This design was run with modified .lib files in place of the original ASAP7 PDK's. Gate delays, capacitances and power were changed (see the excerpt below), so these are not the results of the original ASAP7. The PDK's .lef, .gds and wire RC files are unchanged.

==> src/rtl/pds_mgr_pkg.sv <==
// Shared types and helpers for the PoE power-sourcing manager.
// Holds the sequencer state encoding and selector tie-break modes.
package pds_mgr_pkg;

    typedef enum logic {
        IDLE   = 1'b0,
        SETTLE = 1'b1
    } pds_state_t;

    localparam logic PICK_MAX_LOW_IDX  = 1'b0;
    localparam logic PICK_MIN_HIGH_IDX = 1'b1;

    function automatic int sum_w(input int pwr_w, input int n);
        return pwr_w + $clog2(n);
    endfunction

endpackage

==> src/rtl/pds_prio_sel.sv <==
// Masked priority selector: arg-max (ties to lowest index) or
// arg-min (ties to highest index) over packed per-port priorities.
module pds_prio_sel
    import pds_mgr_pkg::*;
#(
    parameter int   N      = 16,
    parameter int   PRIO_W = 2,
    parameter logic MODE   = PICK_MAX_LOW_IDX,
    localparam int  IDX_W  = $clog2(N)
) (
    input  logic [N-1:0]        mask,
    input  logic [N*PRIO_W-1:0] prio,
    output logic [IDX_W-1:0]    idx,
    output logic                valid
);

    logic [PRIO_W-1:0] best;
    logic [PRIO_W-1:0] p;
    logic              take;

    // Linear scan: strict '>' keeps the first tie, '<=' keeps the last.
    always_comb begin
        idx   = '0;
        valid = 1'b0;
        best  = '0;
        p     = '0;
        take  = 1'b0;
        for (int i = 0; i < N; i++) begin
            p = prio[i*PRIO_W +: PRIO_W];
            if (MODE == PICK_MAX_LOW_IDX)
                take = mask[i] && (!valid || (p > best));
            else
                take = mask[i] && (!valid || (p <= best));
            if (take) begin
                valid = 1'b1;
                best  = p;
                idx   = IDX_W'(i);
            end
        end
    end

endmodule

==> src/rtl/pds_mgr.sv <==
// Power-sourcing manager: staggered one-at-a-time port grants within
// a power budget, plus one-per-cycle shedding of low-priority ports.
module pds_mgr
    import pds_mgr_pkg::*;
#(
    parameter int  NUM_PORTS   = 16,
    parameter int  PRIO_W      = 2,
    parameter int  PWR_W       = 8,
    parameter int  SETTLE_CYC  = 8,
    parameter int  STRICT_PRIO = 1,
    localparam int SUM_W       = sum_w(PWR_W, NUM_PORTS),
    localparam int IDX_W       = $clog2(NUM_PORTS),
    localparam int TMR_W       = (SETTLE_CYC > 1) ? $clog2(SETTLE_CYC) : 1
) (
    input  logic                        clk,
    input  logic                        rst_n,
    input  logic [SUM_W-1:0]            pwr_bdj,
    input  logic [NUM_PORTS-1:0]        det,
    input  logic [NUM_PORTS*PRIO_W-1:0] prio,
    input  logic [NUM_PORTS*PWR_W-1:0]  pwr_cls,
    input  logic [NUM_PORTS-1:0]        off,
    input  logic                        ports_off,
    output logic [NUM_PORTS-1:0]        on,
    output logic [SUM_W-1:0]            pwr_used,
    output logic                        state,
    output logic                        grant_pulse,
    output logic [IDX_W-1:0]            grant_idx,
    output logic                        shed_pulse
);

    localparam int EXT_W = SUM_W + 1;

    pds_state_t           st_q;
    logic [TMR_W-1:0]     timer_q;
    logic [NUM_PORTS-1:0] surv;
    logic [NUM_PORTS-1:0] elig;
    logic [NUM_PORTS-1:0] fit;
    logic [NUM_PORTS-1:0] cand_mask;
    logic [NUM_PORTS-1:0] cand_oh;
    logic [NUM_PORTS-1:0] vic_oh;
    logic [SUM_W-1:0]     used_sum;
    logic [SUM_W-1:0]     next_sum;
    logic [IDX_W-1:0]     cand_idx;
    logic [IDX_W-1:0]     vic_idx;
    logic                 cand_valid;
    logic                 vic_valid;
    logic                 cand_ok;
    logic                 overload;

    assign surv      = on & ~off & det;
    assign elig      = det & ~on & ~off;
    assign cand_mask = (STRICT_PRIO != 0) ? elig : (elig & fit);
    assign cand_oh   = NUM_PORTS'(1) << cand_idx;
    assign vic_oh    = NUM_PORTS'(1) << vic_idx;
    assign overload  = next_sum > pwr_bdj;
    assign cand_ok   = cand_valid && fit[cand_idx];
    assign pwr_used  = used_sum;
    assign state     = st_q;

    // Present usage, post-clear usage, and per-port fit against budget.
    always_comb begin
        used_sum = '0;
        next_sum = '0;
        fit      = '0;
        for (int i = 0; i < NUM_PORTS; i++) begin
            if (on[i])
                used_sum = used_sum + SUM_W'(pwr_cls[i*PWR_W +: PWR_W]);
            if (surv[i])
                next_sum = next_sum + SUM_W'(pwr_cls[i*PWR_W +: PWR_W]);
        end
        for (int i = 0; i < NUM_PORTS; i++) begin
            fit[i] = ({1'b0, next_sum} + EXT_W'(pwr_cls[i*PWR_W +: PWR_W]))
                     <= {1'b0, pwr_bdj};
        end
    end

    pds_prio_sel #(
        .N      (NUM_PORTS),
        .PRIO_W (PRIO_W),
        .MODE   (PICK_MAX_LOW_IDX)
    ) u_cand (
        .mask  (cand_mask),
        .prio  (prio),
        .idx   (cand_idx),
        .valid (cand_valid)
    );

    pds_prio_sel #(
        .N      (NUM_PORTS),
        .PRIO_W (PRIO_W),
        .MODE   (PICK_MIN_HIGH_IDX)
    ) u_vic (
        .mask  (surv),
        .prio  (prio),
        .idx   (vic_idx),
        .valid (vic_valid)
    );

    // Sequencer: global off, clears, shed, then grant/settle.
    always_ff @(posedge clk) begin
        if (!rst_n) begin
            on          <= '0;
            st_q        <= IDLE;
            timer_q     <= '0;
            grant_idx   <= '0;
            grant_pulse <= 1'b0;
            shed_pulse  <= 1'b0;
        end else if (ports_off) begin
            on          <= '0;
            st_q        <= IDLE;
            timer_q     <= '0;
            grant_pulse <= 1'b0;
            shed_pulse  <= 1'b0;
        end else if (overload && vic_valid) begin
            on          <= surv & ~vic_oh;
            st_q        <= IDLE;
            timer_q     <= '0;
            grant_pulse <= 1'b0;
            shed_pulse  <= 1'b1;
        end else if (st_q == IDLE && cand_ok) begin
            on          <= surv | cand_oh;
            st_q        <= SETTLE;
            timer_q     <= TMR_W'(SETTLE_CYC - 1);
            grant_idx   <= cand_idx;
            grant_pulse <= 1'b1;
            shed_pulse  <= 1'b0;
        end else begin
            on          <= surv;
            grant_pulse <= 1'b0;
            shed_pulse  <= 1'b0;
            if (st_q == SETTLE) begin
                if (timer_q == '0)
                    st_q <= IDLE;
                else
                    timer_q <= timer_q - 1'b1;
            end
        end
    end

endmodule

==> config.mk <==
export PLATFORM = asap7
export DESIGN_NAME = pds_mgr
export DESIGN_NICKNAME = d
export VERILOG_FILES = /design/src/rtl/pds_mgr_pkg.sv /design/src/rtl/pds_prio_sel.sv /design/src/rtl/pds_mgr.sv
export SDC_FILE = /design/constraint.sdc
export NUM_CORES = 1
export LEC_CHECK = 0
export BC_NLDM_LIB_FILES = /design/modified/asap7sc7p5t_AO_RVT_FF_nldm_211120.lib /design/modified/asap7sc7p5t_INVBUF_RVT_FF_nldm_220122.lib /design/modified/asap7sc7p5t_OA_RVT_FF_nldm_211120.lib /design/modified/asap7sc7p5t_SIMPLE_RVT_FF_nldm_211120.lib /design/modified/asap7sc7p5t_SEQ_RVT_FF_nldm_220123.lib
export BUFFER_PORTS_ARGS = -buffer_cell BUFx2_ASAP7_75t_R
export CAP_MARGIN = 10
export CORE_UTILIZATION = 60
export CORNER = BC
export DETAILED_ROUTE_END_ITERATION = 16
export GPL_TIMING_DRIVEN = 0
export HOLD_SLACK_MARGIN = 15.0
export PLACE_DENSITY = 0.82
export SLEW_MARGIN = 10
export SYNTH_ARGS = -nofsm -noshare
export SYNTH_HDL_FRONTEND = slang
export SYNTH_SLANG_ARGS = --single-unit
==> constraint.sdc <==
# times in ps, capacitances in fF
create_clock -name clk -period 4910 [get_ports clk]
set_input_delay 245.5 -clock clk [delete_from_list [all_inputs] [get_ports clk]]
set_output_delay 245.5 -clock clk [all_outputs]
set_load 3 [all_outputs]
==> asap7_excerpts/config.mk <==
# From asap7/config.mk (excerpt)
# The design's config.mk overrides what is set with ?=.
export DONT_USE_CELLS          = *x1p*_ASAP7* *xp*_ASAP7*
export DONT_USE_CELLS          += SDF* ICG*
export PLACE_DENSITY ?= 0.60
export MIN_ROUTING_LAYER       ?= M2
export MIN_CLK_ROUTING_LAYER   ?= M4
export MAX_ROUTING_LAYER       ?= M7
==> asap7_excerpts/tech.lef <==
# From asap7/lef/asap7_tech_1x_201209.lef (excerpt)
LAYER M2
  TYPE ROUTING ;
  DIRECTION HORIZONTAL ;
  WIDTH 0.018 ;
  PITCH 0.045 0.036 ;
END M2
LAYER M3
  TYPE ROUTING ;
  DIRECTION VERTICAL ;
  PITCH 0.036 ;
  WIDTH 0.018 ;
END M3
LAYER M4
  TYPE ROUTING ;
  DIRECTION HORIZONTAL ;
  PITCH 0.048 ;
  WIDTH 0.024 ;
END M4
LAYER M5
  TYPE ROUTING ;
  DIRECTION VERTICAL ;
  PITCH 0.048 ;
  WIDTH 0.024 ;
END M5
LAYER M6
  TYPE ROUTING ;
  DIRECTION HORIZONTAL ;
  PITCH 0.064 ;
  WIDTH 0.032 ;
END M6
LAYER M7
  TYPE ROUTING ;
  DIRECTION VERTICAL ;
  PITCH 0.064 ;
  WIDTH 0.032 ;
  TYPE ROUTING ;
  DIRECTION VERTICAL ;
END M7
# From asap7/lef/asap7sc7p5t_28_R_1x_220121a.lef (excerpt)
SITE asap7sc7p5t
  CLASS CORE ;
  SIZE 0.054 BY 0.270 ;
END asap7sc7p5t
==> asap7_excerpts/setRC.tcl <==
# From asap7/setRC.tcl (excerpt)
# Resistance in kohm and capacitance in fF, per um of wire. Final timing uses extracted values instead.
set_layer_rc -layer M2 -resistance 4.62311E-02 -capacitance 1.84542E-01
set_layer_rc -layer M3 -resistance 3.63251E-02 -capacitance 1.53955E-01
set_layer_rc -layer M4 -resistance 2.03083E-02 -capacitance 1.89434E-01
set_layer_rc -layer M5 -resistance 1.93005E-02 -capacitance 1.71593E-01
set_layer_rc -layer M6 -resistance 1.18619E-02 -capacitance 1.76146E-01
set_layer_rc -layer M7 -resistance 1.25311E-02 -capacitance 1.47030E-01
set_wire_rc -signal -resistance 3.23151E-02 -capacitance 1.73323E-01
set_wire_rc -clock -resistance 5.13971E-02 -capacitance 1.44549E-01
==> asap7_excerpts/modified/cells.lib <==
/* modified .lib: these are not the original PDK's values */
/* Excerpt of the modified library that the flow read. It holds, for a selection of cell families,
   the type with the most total area after synthesis of run 1. Some cells of the worst setup path
   after layout of run 1 are included. Some of that path's arcs have their delay table, with only
   the index points near the path's slews and loads. Of an arc's conditions, only those that set its
   delay on the path are kept. Further tables are examples, with their first few index points only.
   Units and nominal conditions, the same in each file, are given once. Everything else is left out.
   */
/* /design/modified/asap7sc7p5t_AO_RVT_FF_nldm_211120.lib (modified) */
library (asap7sc7p5t_AO_RVT_FF_nldm_211120) {
  delay_model : table_lookup;
  capacitive_load_unit (1,ff);
  leakage_power_unit : "1pW";
  time_unit : "1ps";
  voltage_unit : "1V";
  nom_voltage : 0.77;
  lu_table_template (delay_template_7x7_x1) {
    variable_1 : input_net_transition;
    variable_2 : total_output_net_capacitance;
  }
  power_lut_template (power_template_7x7_x1) {
    variable_1 : input_transition_time;
    variable_2 : total_output_net_capacitance;
  }
  cell (AO21x1_ASAP7_75t_R) {
    area : 0.08748;
    leakage_power () {
      value : 87.7562;
    }
    pin (Y) {
      direction : output;
      function : "(A1 * A2) + (B)";
      max_capacitance : 46.08;
      timing () {
        related_pin : "B";
        timing_sense : positive_unate;
        timing_type : combinational;
        when : "(!A1 * A2)";
        cell_fall (delay_template_7x7_x1) {
          index_1 ("5, 10, 20");
          index_2 ("0.72, 1.44, 2.88, 5.76");
          values ( \
            "18.7324, 21.4611, 26.2016, 34.8492", \
            "20.1259, 22.8567, 27.5832, 36.2441", \
            "22.7366, 25.4946, 30.2496, 38.9146" \
          );
        }
      }
      internal_power () {
        related_pin : "B";
        when : "(!A1 * !A2)";
        rise_power (power_template_7x7_x1) {
          index_1 ("5, 10");
          index_2 ("0.72, 1.44, 2.88");
          values ( \
            "0.194318, 0.20346, 0.211388", \
            "0.184988, 0.19251, 0.200716" \
          );
        }
      }
    }
    pin (A1) {
      direction : input;
      capacitance : 0.607608;
      rise_capacitance : 0.607608;
      fall_capacitance : 0.599365;
    }
    pin (A2) {
      direction : input;
      capacitance : 0.62149;
      rise_capacitance : 0.62149;
      fall_capacitance : 0.621321;
    }
    pin (B) {
      direction : input;
      capacitance : 0.621774;
      rise_capacitance : 0.614282;
      fall_capacitance : 0.621774;
    }
  }
}
/* /design/modified/asap7sc7p5t_INVBUF_RVT_FF_nldm_220122.lib (modified) */
library (asap7sc7p5t_INVBUF_RVT_FF_nldm_211120) {
  lu_table_template (delay_template_7x7_x1) {
    variable_1 : input_net_transition;
    variable_2 : total_output_net_capacitance;
  }
  cell (BUFx2_ASAP7_75t_R) {
    area : 0.0729;
    leakage_power () {
      value : 127.859;
    }
    pin (Y) {
      direction : output;
      function : "A";
      max_capacitance : 92.16;
      timing () {
        related_pin : "A";
        timing_sense : positive_unate;
        timing_type : combinational;
        cell_rise (delay_template_7x7_x1) {
          index_1 ("5, 10");
          index_2 ("1.44, 2.88, 5.76, 11.52");
          values ( \
            "16.4262, 19.3866, 24.636, 34.5688", \
            "18.4, 21.3528, 26.6054, 36.5364" \
          );
        }
      }
    }
    pin (A) {
      direction : input;
      capacitance : 0.605894;
      rise_capacitance : 0.605894;
      fall_capacitance : 0.605541;
    }
  }
  cell (INVx1_ASAP7_75t_R) {
    area : 0.04374;
    leakage_power () {
      value : 49.2505;
    }
    pin (Y) {
      direction : output;
      function : "!A";
      max_capacitance : 46.08;
      timing () {
        related_pin : "A";
        timing_sense : negative_unate;
        timing_type : combinational;
        cell_rise (delay_template_7x7_x1) {
          index_1 ("10, 20, 40");
          index_2 ("1.44, 2.88, 5.76");
          values ( \
            "8.42151, 12.0847, 19.3803", \
            "11.0924, 15.4313, 22.7308", \
            "14.7708, 20.5831, 29.3843" \
          );
        }
      }
    }
    pin (A) {
      direction : input;
      capacitance : 0.642693;
      rise_capacitance : 0.642657;
      fall_capacitance : 0.642693;
    }
  }
}
/* /design/modified/asap7sc7p5t_OA_RVT_FF_nldm_211120.lib (modified) */
library (asap7sc7p5t_OA_RVT_FF_nldm_211120) {
  lu_table_template (delay_template_7x7_x1) {
    variable_1 : input_net_transition;
    variable_2 : total_output_net_capacitance;
  }
  cell (OA211x2_ASAP7_75t_R) {
    area : 0.11664;
    pin (Y) {
      direction : output;
      function : "(A1 * B * C) + (A2 * B * C)";
      max_capacitance : 92.16;
      timing () {
        related_pin : "A2";
        timing_sense : positive_unate;
        timing_type : combinational;
        cell_fall (delay_template_7x7_x1) {
          index_1 ("20, 40");
          index_2 ("1.44, 2.88");
          values ( \
            "20.2287, 22.3464", \
            "24.5136, 26.614" \
          );
        }
      }
    }
    pin (A1) {
      direction : input;
      capacitance : 0.470814;
      rise_capacitance : 0.466876;
      fall_capacitance : 0.470814;
    }
    pin (A2) {
      direction : input;
      capacitance : 0.496265;
      rise_capacitance : 0.495958;
      fall_capacitance : 0.496265;
    }
    pin (B) {
      direction : input;
      capacitance : 0.380205;
      rise_capacitance : 0.380205;
      fall_capacitance : 0.374353;
    }
    pin (C) {
      direction : input;
      capacitance : 0.389117;
      rise_capacitance : 0.389117;
      fall_capacitance : 0.382054;
    }
  }
  cell (OA21x2_ASAP7_75t_R) {
    area : 0.10206;
    leakage_power () {
      value : 126.681;
    }
    pin (Y) {
      direction : output;
      function : "(A1 * B) + (A2 * B)";
      max_capacitance : 92.16;
    }
    pin (A1) {
      direction : input;
      capacitance : 0.537971;
      rise_capacitance : 0.530804;
      fall_capacitance : 0.537971;
    }
    pin (A2) {
      direction : input;
      capacitance : 0.564186;
      rise_capacitance : 0.564186;
      fall_capacitance : 0.564126;
    }
    pin (B) {
      direction : input;
      capacitance : 0.553599;
      rise_capacitance : 0.553599;
      fall_capacitance : 0.547449;
    }
  }
}
/* /design/modified/asap7sc7p5t_SIMPLE_RVT_FF_nldm_211120.lib (modified) */
library (asap7sc7p5t_SIMPLE_RVT_FF_nldm_250407) {
  lu_table_template (delay_template_7x7) {
    variable_1 : input_net_transition;
    variable_2 : total_output_net_capacitance;
  }
  power_lut_template (power_template_7x7) {
    variable_1 : input_transition_time;
    variable_2 : total_output_net_capacitance;
  }
  cell (AND2x2_ASAP7_75t_R) {
    area : 0.08748;
    cell_leakage_power : 72.1977;
    leakage_power () {
      value : 72.1977;
    }
    pin (Y) {
      direction : output;
      function : "(A * B)";
      max_capacitance : 92.16;
    }
    pin (A) {
      direction : input;
      capacitance : 0.424145;
      rise_capacitance : 0.424145;
      fall_capacitance : 0.415677;
    }
    pin (B) {
      direction : input;
      capacitance : 0.432758;
      rise_capacitance : 0.432104;
      fall_capacitance : 0.432758;
    }
  }
  cell (AND3x1_ASAP7_75t_R) {
    area : 0.08748;
    pin (Y) {
      direction : output;
      function : "(A * B * C)";
      max_capacitance : 46.08;
      timing () {
        related_pin : "C";
        timing_sense : positive_unate;
        timing_type : combinational;
        cell_rise (delay_template_7x7) {
          index_1 ("10, 20, 40");
          index_2 ("0.72, 1.44, 2.88");
          values ( \
            "16.0236, 18.3639, 22.373", \
            "17.1023, 19.4504, 23.4704", \
            "18.6567, 21.0704, 25.1587" \
          );
        }
      }
    }
    pin (A) {
      direction : input;
      capacitance : 0.489991;
      rise_capacitance : 0.489316;
      fall_capacitance : 0.489991;
    }
    pin (B) {
      direction : input;
      capacitance : 0.459335;
      rise_capacitance : 0.459335;
      fall_capacitance : 0.450957;
    }
    pin (C) {
      direction : input;
      capacitance : 0.484063;
      rise_capacitance : 0.484063;
      fall_capacitance : 0.475108;
    }
  }
  cell (FAx1_ASAP7_75t_R) {
    area : 0.20412;
    cell_leakage_power : 117.798;
    leakage_power () {
      value : 117.798;
    }
    pin (CON) {
      direction : output;
      function : "(!A * !B) + (!A * !CI) + (!B * !CI)";
      max_capacitance : 46.08;
      timing () {
        related_pin : "CI";
        timing_sense : negative_unate;
        timing_type : combinational;
        when : "(A * !B)";
        cell_fall (delay_template_7x7) {
          index_1 ("10, 20, 40");
          index_2 ("1.44, 2.88, 5.76");
          values ( \
            "12.402, 17.184, 26.609", \
            "14.8047, 19.5998, 29.0563", \
            "18.7386, 24.3747, 33.9842" \
          );
        }
      }
      internal_power () {
        related_pin : "CI";
        rise_power (power_template_7x7) {
          index_1 ("5, 10, 20");
          index_2 ("0.72, 1.44, 2.88");
          values ( \
            "1.02611, 1.03318, 1.03838", \
            "1.01101, 1.02209, 1.03166", \
            "0.987248, 1.00341, 1.01909" \
          );
        }
      }
    }
    pin (SN) {
      direction : output;
      function : "(A * B * !CI) + (A * !B * CI) + (!A * B * CI) + (!A * !B * !CI)";
      max_capacitance : 46.08;
    }
    pin (A) {
      direction : input;
      capacitance : 1.94112;
      rise_capacitance : 1.94112;
      fall_capacitance : 1.93933;
    }
    pin (B) {
      direction : input;
      capacitance : 2.12988;
      rise_capacitance : 2.12677;
      fall_capacitance : 2.12988;
    }
    pin (CI) {
      direction : input;
      capacitance : 1.56873;
      rise_capacitance : 1.56659;
      fall_capacitance : 1.56873;
    }
  }
  cell (NAND2x1_ASAP7_75t_R) {
    area : 0.08748;
    cell_leakage_power : 85.4367;
    leakage_power () {
      value : 85.4367;
    }
    pin (Y) {
      direction : output;
      function : "(!A) + (!B)";
      max_capacitance : 46.08;
      timing () {
        related_pin : "B";
        timing_sense : negative_unate;
        timing_type : combinational;
        cell_fall (delay_template_7x7) {
          index_1 ("10, 20, 40");
          index_2 ("1.44, 2.88, 5.76");
          values ( \
            "10.7023, 14.7183, 22.4968", \
            "13.245, 18.3857, 26.5671", \
            "16.3296, 23.1294, 33.7402" \
          );
        }
      }
    }
    pin (A) {
      direction : input;
      capacitance : 0.787655;
      rise_capacitance : 0.787655;
      fall_capacitance : 0.763076;
    }
    pin (B) {
      direction : input;
      capacitance : 0.788801;
      rise_capacitance : 0.787626;
      fall_capacitance : 0.788801;
    }
  }
  cell (NOR2x1_ASAP7_75t_R) {
    area : 0.08748;
    cell_leakage_power : 62.8459;
    leakage_power () {
      value : 62.8459;
    }
    pin (Y) {
      direction : output;
      function : "(!A * !B)";
      max_capacitance : 46.08;
      timing () {
        related_pin : "A";
        timing_sense : negative_unate;
        timing_type : combinational;
        cell_rise (delay_template_7x7) {
          index_1 ("5, 10");
          index_2 ("0.72, 1.44, 2.88");
          values ( \
            "5.07968, 6.49394, 9.26006", \
            "5.9921, 7.4515, 10.2315" \
          );
        }
      }
    }
    pin (A) {
      direction : input;
      capacitance : 0.980496;
      rise_capacitance : 0.947475;
      fall_capacitance : 0.980496;
    }
    pin (B) {
      direction : input;
      capacitance : 0.993771;
      rise_capacitance : 0.993771;
      fall_capacitance : 0.992007;
    }
  }
  cell (OR3x1_ASAP7_75t_R) {
    area : 0.08748;
    cell_leakage_power : 67.7102;
    leakage_power () {
      value : 67.7102;
    }
    pin (Y) {
      direction : output;
      function : "(A) + (B) + (C)";
      max_capacitance : 46.08;
    }
    pin (A) {
      direction : input;
      capacitance : 0.509882;
      rise_capacitance : 0.509882;
      fall_capacitance : 0.508924;
    }
    pin (B) {
      direction : input;
      capacitance : 0.478286;
      rise_capacitance : 0.469139;
      fall_capacitance : 0.478286;
    }
    pin (C) {
      direction : input;
      capacitance : 0.504089;
      rise_capacitance : 0.493867;
      fall_capacitance : 0.504089;
    }
  }
  cell (OR5x1_ASAP7_75t_R) {
    area : 0.11664;
    pin (Y) {
      direction : output;
      function : "(A) + (B) + (C) + (D) + (E)";
      max_capacitance : 46.08;
      timing () {
        related_pin : "E";
        timing_sense : positive_unate;
        timing_type : combinational;
        cell_fall (delay_template_7x7) {
          index_1 ("10, 20, 40");
          index_2 ("0.72, 1.44, 2.88");
          values ( \
            "44.3111, 48.6502, 55.7228", \
            "46.3037, 50.6462, 57.7089", \
            "49.5611, 53.9239, 60.9939" \
          );
        }
      }
    }
    pin (A) {
      direction : input;
      capacitance : 0.442525;
      rise_capacitance : 0.442525;
      fall_capacitance : 0.44104;
    }
    pin (B) {
      direction : input;
      capacitance : 0.407533;
      rise_capacitance : 0.398646;
      fall_capacitance : 0.407533;
    }
    pin (C) {
      direction : input;
      capacitance : 0.40597;
      rise_capacitance : 0.396651;
      fall_capacitance : 0.40597;
    }
    pin (D) {
      direction : input;
      capacitance : 0.406286;
      rise_capacitance : 0.396244;
      fall_capacitance : 0.406286;
    }
    pin (E) {
      direction : input;
      capacitance : 0.438086;
      rise_capacitance : 0.427404;
      fall_capacitance : 0.438086;
    }
  }
  cell (XNOR2x2_ASAP7_75t_R) {
    area : 0.16038;
    cell_leakage_power : 138.929;
    leakage_power () {
      value : 138.929;
    }
    pin (Y) {
      direction : output;
      function : "(A * B) + (!A * !B)";
      max_capacitance : 92.16;
      timing () {
        related_pin : "A";
        timing_sense : non_unate;
        timing_type : combinational;
        cell_rise (delay_template_7x7) {
          index_1 ("5, 10");
          index_2 ("1.44, 2.88");
          values ( \
            "18.2471, 20.2424", \
            "19.2638, 21.2639" \
          );
        }
      }
      internal_power () {
        related_pin : "B";
        rise_power (power_template_7x7) {
          index_1 ("5, 10");
          index_2 ("1.44, 2.88");
          values ( \
            "1.6272, 1.65288", \
            "1.61166, 1.6358" \
          );
        }
      }
    }
    pin (A) {
      direction : input;
      capacitance : 0.887437;
      rise_capacitance : 0.882181;
      fall_capacitance : 0.887437;
    }
    pin (B) {
      direction : input;
      capacitance : 0.831759;
      rise_capacitance : 0.831759;
      fall_capacitance : 0.752938;
    }
  }
}
/* /design/modified/asap7sc7p5t_SEQ_RVT_FF_nldm_220123.lib (modified) */
library (asap7sc7p5t_SEQ_RVT_FF_nldm_220123) {
  lu_table_template (delay_template_7x7) {
    variable_1 : input_net_transition;
    variable_2 : total_output_net_capacitance;
  }
  cell (DFFHQNx1_ASAP7_75t_R) {
    area : 0.2916;
    leakage_power () {
      value : 168.782;
    }
    pin (QN) {
      direction : output;
      function : "IQN";
      max_capacitance : 46.08;
      timing () {
        related_pin : "CLK";
        timing_sense : non_unate;
        timing_type : rising_edge;
        cell_rise (delay_template_7x7) {
          index_1 ("5, 10, 20");
          index_2 ("0.72, 1.44");
          values ( \
            "37.4679, 41.1657", \
            "39.2139, 42.8674", \
            "42.0598, 45.7598" \
          );
        }
      }
    }
    pin (CLK) {
      direction : input;
      capacitance : 0.53245;
      rise_capacitance : 0.527798;
      fall_capacitance : 0.53245;
    }
    pin (D) {
      direction : input;
      capacitance : 0.633777;
      rise_capacitance : 0.633777;
      fall_capacitance : 0.631641;
    }
    ff (IQN,IQNN) {
      clocked_on : "CLK";
      next_state : "!D";
    }
  }
}
# results with the modified .lib
# Word level (Yosys, flattened, before mapping)
# Cells that the tools add are included.
[totals]
regBits = 26
input_bits = 207
wordCells = 352
[op_classes]
n_addsub = 47
n_lt_le_gt_ge = 48
eq_ne = 1
shift = 2
muxes = 136
bitwise_logic = 13
n_reduce_logical = 99
[op_table]
columns = ["op", "count"]
rows = [
  ["adder 12 x 8 -> 12 bit", 30],
  ["two-way mux 12 bit", 30],
  ["adder 12 x 8 -> 13 bit", 16],
  ["<= comparator 13 x 12 -> 1 bit", 16],
  ["AND 16 bit", 5],
  ["two-way mux 2 bit", 34],
  ["two-way mux 4 bit", 16],
  ["NOT 16 bit", 3],
  ["two-way mux 1 bit", 40],
  ["logical AND 1 bit", 33],
  ["two-way mux 3 bit", 11],
  ["two-way mux 16 bit", 2],
  ["<< shifter 1 x 4 -> 16 bit (first input constant)", 2],
  ["> comparator 2 bit", 15],
  ["<= comparator 2 bit", 15],
  ["zero test 1 bit", 30],
  ["logical OR 1 bit", 30],
  ["two-way mux 8 bit", 2],
  ["bitwise OR 16 bit", 1],
  ["> comparator 12 bit", 1],
  ["< comparator 4 x 5 -> 1 bit (second input constant)", 1],
  ["binary-select mux 1 bit (select 4 bit)", 1],
  ["NOT 1 bit", 4],
  ["zero test 3 bit", 1],
  ["7 further kinds", 7],
]

# Logic depth before layout (Yosys ltp)
# Gate-level depths: netlist of run 1.
[logic_depth]
depth_word = 70
ltp_mapped = 87
mapped_depth_nobuf = 81

# Modules after synthesis
# A second synthesis of run 1 with hierarchy kept.
[unflattened]
cells_unflattened = 3058
area_unflattened_um2 = 331.710
[by_module_without_submodules]
columns = ["mod", "n_inst", "cells_per_inst", "area_each_um2"]
rows = [
  ["pds_mgr", 1, 2547, 281.817],
  ["pds_prio_sel (u_vic)", 1, 280, 27.090],
  ["pds_prio_sel (u_cand)", 1, 231, 22.803],
]

# Least setup slack after synthesis of run 1
# OpenSTA, ideal clock, no wires.
[synth_timing]
path_type = "input to register"
start = "in pwr_cls[0]"
end = "reg grant_idx[1]"
setup_time_ps = 17.1
t_arrival_ps = 1888.8
slack_ps = 3004.2
cell_stages = 76
n_path_buf = 3
cell_sequence = "AND3x1 > BUFx2 > FAx1 > INVx1 > FAx1 > INVx1 > FAx1 > OR4x1 > AO21x1 > AOI21x1 > OR2x2 > FAx1 > NAND2x1 > AND2x2 > FAx1 > NOR2x1 > AO31x2 > INVx1 > [... 40 more ...] > NOR2x1 > AOI21x1 > INVx1 > FAx1 > OR2x2 > AND3x1 > AO221x1 > OR5x1 > AO211x2 > OA211x2 > AO21x1 > OA211x2 > OA22x2 > AO21x1 > AOI211x1 > AO211x2 > AO21x2 > AO21x1"
[synth_via]
elab_chain_cells = 38
[synth_lines]
columns = ["element", "line_no", "text"]
rows = [
  ["start, declared", "pds_mgr.sv:20", "input logic [NUM_PORTS*PWR_W-1:0] pwr_cls,"],
  ["two-way mux 8 bit", "pds_mgr.sv:68", "if (surv[i])"],
  ["adder 12 x 8 -> 12 bit", "pds_mgr.sv:69", "next_sum = next_sum + SUM_W'(pwr_cls[i*PWR_W +: PWR_W]);"],
  ["two-way mux 12 bit", "pds_mgr.sv:68", ""],
  ["adder 12 x 8 -> 12 bit", "pds_mgr.sv:69", ""],
  ["two-way mux 12 bit", "pds_mgr.sv:68", ""],
  ["adder 12 x 8 -> 12 bit", "pds_mgr.sv:69", ""],
  ["two-way mux 12 bit", "pds_mgr.sv:68", ""],
  ["adder 12 x 8 -> 12 bit", "pds_mgr.sv:69", ""],
  ["[... 22 more ...]", "-", ""],
  ["two-way mux 12 bit", "pds_mgr.sv:68", ""],
  ["adder 12 x 8 -> 13 bit", "pds_mgr.sv:72", "fit[i] = ({1'b0, next_sum} + EXT_W'(pwr_cls[i*PWR_W +: PWR_W]))"],
  ["<= comparator 13 x 12 -> 1 bit", "pds_mgr.sv:73", "<= {1'b0, pwr_bdj};"],
  ["binary-select mux 1 bit (select 4 bit)", "pds_mgr.sv:56", "assign cand_ok = cand_valid && fit[cand_idx];"],
  ["two-way mux 1 bit (not written as such)", "pds_mgr.sv:56", ""],
  ["logical AND 1 bit", "pds_mgr.sv:56", ""],
  ["logical AND 1 bit", "pds_mgr.sv:120", "end else if (st_q == IDLE && cand_ok) begin"],
  ["AND reduction 3 bit (no line) *", "-", ""],
  ["end signal, assigned", "pds_mgr.sv:124", "grant_idx <= cand_idx;"],
  ["end, declared", "pds_mgr.sv:27", "output logic [IDX_W-1:0] grant_idx,"],
]
# Mark *: on every way between the ends. The rest lies on a longest branch, timed or not. The select of a mux whose other input is x is not followed.
# A chain may end at the register's enable or synchronous reset.

# Worst setup path after layout of run 1
[layout_timing]
start = "in pwr_cls[0]"
end = "reg on[7]"
[layout_via]
elab_chain_cells = 39
[layout_lines]
columns = ["element", "line_no", "text"]
rows = [
  ["two-way mux 8 bit", "pds_mgr.sv:68", ""],
  ["adder 12 x 8 -> 12 bit", "pds_mgr.sv:69", ""],
  ["two-way mux 12 bit", "pds_mgr.sv:68", ""],
  ["adder 12 x 8 -> 12 bit", "pds_mgr.sv:69", ""],
  ["two-way mux 12 bit", "pds_mgr.sv:68", ""],
  ["adder 12 x 8 -> 12 bit", "pds_mgr.sv:69", ""],
  ["two-way mux 12 bit", "pds_mgr.sv:68", ""],
  ["adder 12 x 8 -> 12 bit", "pds_mgr.sv:69", ""],
  ["[... 23 more ...]", "-", ""],
  ["adder 12 x 8 -> 13 bit", "pds_mgr.sv:72", ""],
  ["<= comparator 13 x 12 -> 1 bit", "pds_mgr.sv:73", ""],
  ["binary-select mux 1 bit (select 4 bit)", "pds_mgr.sv:56", ""],
  ["two-way mux 1 bit (not written as such)", "pds_mgr.sv:56", ""],
  ["logical AND 1 bit", "pds_mgr.sv:56", ""],
  ["logical AND 1 bit", "pds_mgr.sv:120", ""],
  ["two-way mux 16 bit", "pds_mgr.sv:120", ""],
  ["two-way mux 16 bit *", "pds_mgr.sv:114", "end else if (overload && vic_valid) begin"],
  ["end signal, assigned", "pds_mgr.sv:115", "on <= surv & ~vic_oh;"],
  ["end signal, assigned", "pds_mgr.sv:121", "on <= surv | cand_oh;"],
  ["end signal, assigned", "pds_mgr.sv:128", "on <= surv;"],
  ["end, declared", "pds_mgr.sv:23", "output logic [NUM_PORTS-1:0] on,"],
]
# Marked as above.

# Cells and area after synthesis of run 1, for the excerpt's cell types
[synth_cells_by_type]
columns = ["cell_type", "count", "total_area_um2"]
rows = [
  ["FAx1", 314, 64.094],
  ["AO21x1", 284, 24.844],
  ["XNOR2x2", 145, 23.255],
  ["NAND2x1", 236, 20.645],
  ["INVx1", 461, 20.164],
  ["OA21x2", 179, 18.269],
  ["AND2x2", 158, 13.822],
  ["NOR2x1", 139, 12.160],
  ["BUFx2", 146, 10.643],
  ["OR3x1", 116, 10.148],
  ["AND3x1", 114, 9.973],
  ["DFFHQNx1", 26, 7.582],
  ["OA211x2", 54, 6.299],
  ["OR5x1", 8, 0.933],
  ["types not in the excerpt (33)", 777, 103.518],
  ["all cells", 3157, 346.348],
]

# Cell delays on the worst setup path of the routed design of run 1
# Loads are pin plus wire capacitance. Wire resistance can move a delay away from a plain table lookup.
[layout_path_start]
path_type = "input to register"
input_arrival_ps = 245.5
[layout_arcs]
columns = ["cell_type", "arc", "edge_in_out", "input_wire_delay_ps", "input_transition_ps", "load_cap_fF", "cell_delay_ps"]
rows = [
  ["BUFx2", "A to Y", "rise to rise", 0.0, 0.1, 5.37, 20.9],
  ["AND3x1", "C to Y", "rise to rise", 2.3, 26.8, 0.65, 17.4],
  ["BUFx2", "A to Y", "rise to rise", 0.0, 8.1, 3.53, 21.7],
  ["FAx1", "CI to CON", "rise to fall", 0.2, 17.7, 3.60, 21.3],
  ["INVx1", "A to Y", "fall to rise", 0.3, 34.7, 1.62, 14.4],
  ["FAx1", "CI to CON", "rise to fall", 0.1, 17.7, 2.37, 17.3],
  ["INVx1", "A to Y", "fall to rise", 0.2, 26.0, 3.34, 18.2],
  ["FAx1", "CI to CON", "rise to fall", 0.1, 24.7, 3.63, 23.1],
  ["INVx1", "A to Y", "fall to rise", 0.2, 36.1, 1.66, 14.9],
  ["FAx1", "CI to CON", "rise to fall", 0.1, 18.3, 2.15, 16.7],
  ["INVx1", "A to Y", "fall to rise", 0.1, 24.4, 2.91, 16.6],
  ["FAx1", "CI to CON", "rise to fall", 0.1, 21.8, 4.70, 25.8],
  ["[... 61 more ...]", "-", "-", "-", "-", "-", "-"],
  ["AO221x1", "A2 to Y", "fall to fall", 0.1, 8.4, 0.56, 26.5],
  ["OR5x1", "E to Y", "fall to fall", 0.0, 11.4, 1.50, 49.1],
  ["AO211x2", "B to Y", "fall to fall", 0.3, 21.5, 0.69, 24.0],
  ["OA211x2", "C to Y", "fall to fall", 0.1, 7.5, 0.67, 20.0],
  ["AO21x1", "B to Y", "fall to fall", 0.0, 7.0, 2.58, 25.5],
  ["OA211x2", "A2 to Y", "fall to fall", 0.6, 21.5, 0.71, 19.5],
  ["OA22x2", "B2 to Y", "fall to fall", 0.1, 7.2, 0.67, 13.7],
  ["AO21x1", "B to Y", "fall to fall", 0.0, 5.2, 1.30, 20.9],
  ["AOI211x1", "A1 to Y", "fall to rise", 0.1, 12.9, 1.25, 16.5],
  ["AO211x2", "A2 to Y", "rise to rise", 0.2, 24.1, 6.58, 39.7],
  ["NAND2x1", "B to Y", "rise to fall", 1.3, 32.2, 4.09, 25.1],
  ["AO32x1", "B2 to Y", "fall to fall", 0.3, 35.8, 0.85, 38.2],
]
[layout_path_end]
t_arrival_ps = 2086.5
required_ps = 4957.3
slack_ps = 2870.8

# results with the modified .lib
==> results of run 1 <==
-- logic make-up (layout without fill, tap and decap cells) --
family | Yosys count | count (layout)
buffers and inverters | 619 | 858
xor gates and xnor gates | 204 | 204
adders and majority gates | 379 | 379
and+or+nand+nor | 1022 | 1022
DFF | 26 | 26
AOI/OAI and AO/OA | 907 | 907
-- metrics by stage --
| stage | cells | setup slack (ps) | utilization [%] | power (mW) | hold WS [ps] |
|---|---|---|---|---|---|
| detailed placement | 3569 | 2832 | 64.8 | 0.197 | 47.0 |
| global placement | 3567 | 2849 | 64.7 | 0.195 | 47.8 |
| CTS | 3572 | 2889 | 64.8 | 0.205 | 48.2 |
| floorplan | 3157 | 3004 | - | 0.170 | 45.5 |
| global route | 3572 | 2809 | 64.8 | 0.212 | 50.6 |
| finish | 3572 | 2871 | 64.8 | 0.207 | 47.9 |
-- cell type report --
cell class	count	area (um2)	area share, %
Clock buffer	3	0.525	0.142
Buffer	157	12.0	3.25
Sequential cell	26	7.58	2.05
Inverter	462	20.2	5.48
Multi-Input combinational cell	2512	307	83.0
Timing Repair Buffer	236	17.4	4.71
Tap cell	176	5.13	1.39
-- power groups by stage --
stage / registers [mW] / logic, mW / clock network (mW)
3_5_place_dp: 0.0107 / 0.186 / 0
4_1_cts: 0.0103 / 0.187 / 0.00808
3_3_place_gp: 0.0107 / 0.185 / 0
6_report: 0.0103 / 0.188 / 0.00801
5_1_grt: 0.0104 / 0.193 / 0.00823
2_1_floorplan: 0.0105 / 0.160 / 0
-- how the worst max path moves through the flow --
stage | start | endpoint | slack (ps) | depth (start not counted)
final | pwr_cls[0] | on[7] | 2871 | 76
after global routing | pwr_cls[8] | on[7] | 2809 | 76
after CTS | pwr_cls[8] | on[7] | 2889 | 76
after detailed placement | pwr_cls[8] | on[7] | 2832 | 76
after global placement | pwr_cls[8] | on[7] | 2849 | 76
after floorplan | pwr_cls[0] | grant_idx[1] | 3004 | 76
-- metal layers --
layer,part of all wire (%),wire (um),vias to the layer above
M6,0.040,4,0
M3,49,4900,3093
M4,18,1810,298
M5,4.2,415,4
M2,29,2860,16700
M7,0,0,-
M1,-,-,10700
-- worst max-delay path: cells and delay by family --
kind	cells	cell delay [ps]
compound gates	26	546
buf+inv	11	256
simple gates	19	405
fa+ha+maj	20	610
-- flip-flops by register name (all words and copies together) (netlist names) --
register     flops
on              16
grant_idx        4
timer_q          3
grant_pulse      1
shed_pulse       1
state            1
-- placed cells by master (no fill, tap or decap), types with 116 or more instances in the layout --
cell type	count
INVx1	461
BUFx2	380
FAx1	314
AO21x1	284
NAND2x1	236
OA21x2	179
AND2x2	158
XNOR2x2	145
NOR2x1	139
OR3x1	116
==> metrics, run 1 <==
die area=677 um2; critical-path maximum fanout=16; GRT Total Usage=17.4%; sequential share of power=5.0%; clock buffer depth=2; count leader, synth=INVx1; CTS-repair resized insts=0; Slew HR=34.9%; Leak=284 nW; Synth Instances=3,157; via total after detailed routing=30,700; M4 Track Usage GR=5.03%; GR Util M2=38.5%; global routing usage on M3=36.6%; Initial Util=60.8%; first-pass GRT wire length=14,800 um; crit path DAT=2087 ps; max_cap viols=0; synth cell count leaders=461 x INVx1, 314 x FAx1, 284 x AO21x1; reg2reg end=on[7]; Netlist Area Pre-Place=346 um2; Routed WL per cell=2.79 um; Crit path largest cell delay=92 ps; core box area=570 um2; post-route clock period utilization=41.5%; Seq/Total Area, Yosys=2.19%; Yosys cell types=47; Ports=242; critical path type=in -> reg; Die Y=26.0 um; most area-consuming cells after synthesis=FAx1 19%, AO21x1 7.2%, XNOR2x2 6.7%; largest family of logic cells by synthesized area=compound AO/OA/AOI/OAI gates; Synth Flop Type=DFFHQNx1; XOR/XNOR Fraction of Synth Area=9.45%; Adder-Cell Fraction of Synth Area=21.0%; Max Clock Skew=3.04 ps; Pwr per Cell Area=559 nW/um2; reg2reg path depth=77; fmax=0.490 GHz; Worst Hold Path Cells=1; number of global-route vias before repair=27,500; Remaining DRCs=0; CTS sink count=26; syn_area_per_cell=0.110 um2; CP endpoint kind=flop; Clk pin slew, worst setup/hold paths=18 ps; Setup crit start kind=input pin; largest net degree at the start of global routing=20; Die X=26.0 um; Final Critical Period=2039 ps; Post-Route WL=9980 um; vias per cell=8.60; peak supply drop=0.000246 V; fin. max-slew vios=0; Compound-Gate Fraction of Synth Area=31.2%; Yosys Warn Count=1; post-synthesis simple-gate area fraction=26.9%; hold buffers post-CTS=0; final setup fails=0; Crit path required time=4957 ps; Synth async-reset ratio=0%; RR Startpoint=on[0]; Iteration-0 DRC Markers=859; Worst-Skew Late Latency=48 ps; final-report hold violation count=0; global route overflow=0; status=complete, no violations; Syn Nets=3,678; Ant. Diodes=0; DP Wirelength=8860 um; Comb power frac=91.1%; layout cell share with drive strength beyond 1=37.5%; gr busiest metal=M2; Hold Path Sink=grant_idx[3]; leading area contributor after synthesis=FAx1; CP max stage cell=INVx1; worst-margin pin slew=208 ps; # nets final=3,919; CP most frequent cell=FAx1; TritonCTS buffer count=3; PortBufs=234; dpl cell area=369 um2; Yosys top cell area share=18.5%; RSZ-0062 raised after global routing=no; setup repair bufs after CTS=0; num rows=88; CTS H-tree depth=1; Seq cells post-synth=26; CTS root buf=BUFx8; setup TNS=0 ps; switching part of the total=40.0%; clock share of power=3.9%; CTS tree=done; switching pwr=0.0826 mW; post-route ant nets=0; Area growth syn-to-layout=6.66%; DR pass1 iterations=7; final non-filler cell area=369 um2; worst hold start=grant_idx[3]; Placer Congestion=0.650; Hold/Removal Path Class=reg -> reg; internal power=0.124 mW; FF-to-FF setup slack=2956 ps; fill count=3,267
Note: power is estimated with default switching activity, not from simulation.
==> run 2: changes to the inputs <==
--- a/config.mk
+++ b/config.mk
@@ -5,6 +5,7 @@
 export SDC_FILE = /design/constraint.sdc
 export NUM_CORES = 1
 export LEC_CHECK = 0
+export ABC_AREA = 1
 export BC_NLDM_LIB_FILES = /design/modified/asap7sc7p5t_AO_RVT_FF_nldm_211120.lib /design/modified/asap7sc7p5t_INVBUF_RVT_FF_nldm_220122.lib /design/modified/asap7sc7p5t_OA_RVT_FF_nldm_211120.lib /design/modified/asap7sc7p5t_SIMPLE_RVT_FF_nldm_211120.lib /design/modified/asap7sc7p5t_SEQ_RVT_FF_nldm_220123.lib
 export BUFFER_PORTS_ARGS = -buffer_cell BUFx2_ASAP7_75t_R
 export CAP_MARGIN = 10
@@ -13,7 +14,7 @@
 export DETAILED_ROUTE_END_ITERATION = 16
 export GPL_TIMING_DRIVEN = 0
 export HOLD_SLACK_MARGIN = 15.0
-export PLACE_DENSITY = 0.82
+export PLACE_DENSITY = 0.83
 export SLEW_MARGIN = 10
 export SYNTH_ARGS = -nofsm -noshare
 export SYNTH_HDL_FRONTEND = slang
==> constraint.sdc (replaced) <==
# times in ps, capacitances in fF
create_clock -name clk -period 2040 [get_ports clk]
set_input_delay 102 -clock clk [delete_from_list [all_inputs] [get_ports clk]]
set_output_delay 102 -clock clk [all_outputs]
set_load 3 [all_outputs]
# results with the modified .lib
==> run 2 against run 1 <==
Against the previous run: clock-buffer cell count unchanged; sequential cell count unchanged; worst setup slack worse by 2500 ps; wire length down 15%; clock skew up 0.28 ps; highest routed layer is now M7; die area down 11%; area after synthesis down 12%; critical path depth up 7.
==> metrics, run 2 <==
status=complete, no violations; Die Y=24.5 um (-5.8%); first-pass GRT wire length=12,700 um (-14%); Seq cells post-synth=26 (unchanged); worst-margin pin slew=231 ps (+22.6 ps); CP max stage cell=INVx1; CTS root buf=BUFx8; largest family of logic cells by synthesized area=simple AND/OR/NAND/NOR gates; Placer Congestion=0.677 (+4.2%); PortBufs=237 (+1.3%); fmax=0.582 GHz; Clk pin slew, worst setup/hold paths=21 ps (+2 ps); final setup fails=0 (unchanged); Post-Route WL=8450 um (-15%); peak supply drop=0.000808 V (+230%); final non-filler cell area=327 um2 (-11%); dpl cell area=326 um2 (-12%); Worst-Skew Late Latency=51 ps (+3 ps); DR pass1 iterations=6 (-1); Largest register FFs=16 (unchanged); Area growth syn-to-layout=7.47%; count leader, synth=NOR2x1; Slew HR=27.9% (-7.0 points); global route overflow=0 (unchanged); post-synthesis simple-gate area fraction=33.4% (+6.5 points); largest net degree at the start of global routing=19 (-5.0%); critical-path maximum fanout=16 (unchanged); Crit path largest cell delay=74 ps (-18 ps); Hold/Removal Path Class=reg -> reg; Initial Util=60.4% (-0.37 points); Iteration-0 DRC Markers=631 (-27%); CTS H-tree depth=1 (unchanged); fin. max-slew vios=0 (unchanged); Crit path required time=2082 ps (-2876 ps); Remaining DRCs=0 (unchanged); Yosys Warn Count=1 (unchanged); TritonCTS buffer count=3 (unchanged); most common cell after layout, fill and taps aside=NOR2x1; Adder-Cell Fraction of Synth Area=21.8% (+0.83 points); Yosys top cell area share=21.1% (+2.6 points); vias per cell=7.67 (-11%); CP most frequent cell=FAx1; CP endpoint kind=flop; XOR/XNOR Fraction of Synth Area=8.49% (-0.95 points); CTS-repair resized insts=0 (unchanged); Setup crit start kind=input pin; via total after detailed routing=25,500 (-17%); crit path DAT=1759 ps (-327 ps); setup repair bufs after CTS=0 (unchanged); Compound-Gate Fraction of Synth Area=22.6% (-8.5 points); DR WL M4=1490 um (-18%); # nets final=3,680 (-6.1%); synth cell count leaders=635 x NOR2x1, 559 x INVx1, 314 x FAx1; hold buffers post-CTS=0 (unchanged); most flop-heavy register=on; Routed WL per cell=2.54 um (-9.1%); Die X=24.5 um (-5.8%); number of global-route vias before repair=24,000 (-13%); final-report hold violation count=0 (unchanged); syn_area_per_cell=0.104 um2 (-4.9%); Max Clock Skew=3.32 ps (+0.279 ps); Leak=248 nW (-13%); post-route clock period utilization=84.2%; layout cell share with drive strength beyond 1=28.4% (-9.1 points); leading area contributor after synthesis=FAx1; post-route ant nets=0 (unchanged); GRT Total Usage=16.6% (-0.71 points); max_cap viols=0 (unchanged); most frequent cells in the layout=635 x NOR2x1, 559 x INVx1, 315 x BUFx2; clock buffer depth=2 (unchanged); num rows=83 (-5.7%); Ant. Diodes=0 (unchanged); core box area=503 um2 (-12%); Synth Flop Type=DFFHQNx1; CTS tree=done; Synth async-reset ratio=0% (unchanged); DP Wirelength=7590 um (-14%); Yosys cell types=48 (+2.1%); Seq/Total Area, Yosys=2.49% (+0.30 points); critical path type=in -> reg; wire length on M3=4120 um (-16%); Ports=242 (unchanged); worst hold slack=44.2 ps (-3.72 ps); Top Registers=on: 16 flops, grant_idx: 4 flops, timer_q: 3 flops; die area=601 um2 (-11%); Pwr per Cell Area=2000 nW/um2 (+260%); Netlist Area Pre-Place=304 um2 (-12%); CTS sink count=26 (unchanged); most area-consuming cells after synthesis=FAx1 21%, NOR2x1 18%, INVx1 8.0%; Synth Instances=2,917 (-7.6%); Final Critical Period=1717 ps; setup TNS=0 ps (unchanged); RSZ-0062 raised after global routing=no; Syn Nets=3,438 (-6.5%); DRT M2 WL=2340 um (-18%)
==> run 2: cell families (layout without fill, tap and decap cells) <==
kind of cell / Yosys count / in the layout
simple gates: 1080 / 1080
buf+inv: 678 / 919
compound gates: 641 / 641
fa+ha+maj: 331 / 331
xor+xnor: 161 / 161
flops: 26 / 26
==> run 2: worst paths after layout <==
kind,start,end,slack (ps),cells after the start
max reg2reg,on[0],on[15],338,81
max,det[0],on[3],323,83
min,grant_idx[1],grant_idx[1],44,3
min reg2reg,grant_idx[1],grant_idx[1],44,3
==> run 2: layout make-up <==
class                      count  area, um2
buffer                        98       8.15
clock buffer                   3      0.525
clock inverter                 1     0.0729
fill                        2726        176
inverter                     580       25.9
multi-input combinational   2213        263
sequential                    26       7.58
tap                          166       4.84
timing repair buffer         237       17.3
==> run 2: layer usage <==
metal  track usage [%]  part of all wire [%]  up-vias
M7               0.360                  0.26        -
M5                5.36                   5.4       20
M6              0.0308                  0.17        6
M3                34.6                    49     2424
M2                34.8                    28    13800
M1                   -                     -     8990
M4                6.10                    18      288
==> run 2: per-stage QoR <==
| stage | util [%] | std cells | power [mW] | setup WS [ps] |
|---|---|---|---|---|
| finish | 64.9 | 3324 | 0.654 | 323 |
| global route | 64.9 | 3324 | 0.673 | 278 |
| CTS | 64.9 | 3324 | 0.650 | 344 |
| global placement | 64.8 | 3320 | 0.619 | 317 |
| floorplan | - | 2917 | 0.549 | 425 |
| detailed placement | 64.8 | 3320 | 0.629 | 285 |
==> run 2: where the power goes <==
group / internal, mW / switching, mW
Sequential: 0.0256 / 0.00184
Combinational: 0.326 / 0.279
Clock: 0.0133 / 0.00787
==> run 2: worst max-delay path: cells and delay by family <==
family,cells,cell delay (ps)
AOI/OAI and AO/OA,23,521
xor gates and xnor gates,2,44
adders and majority gates,20,550
buffers and inverters,13,235
and+or+nand+nor,25,280
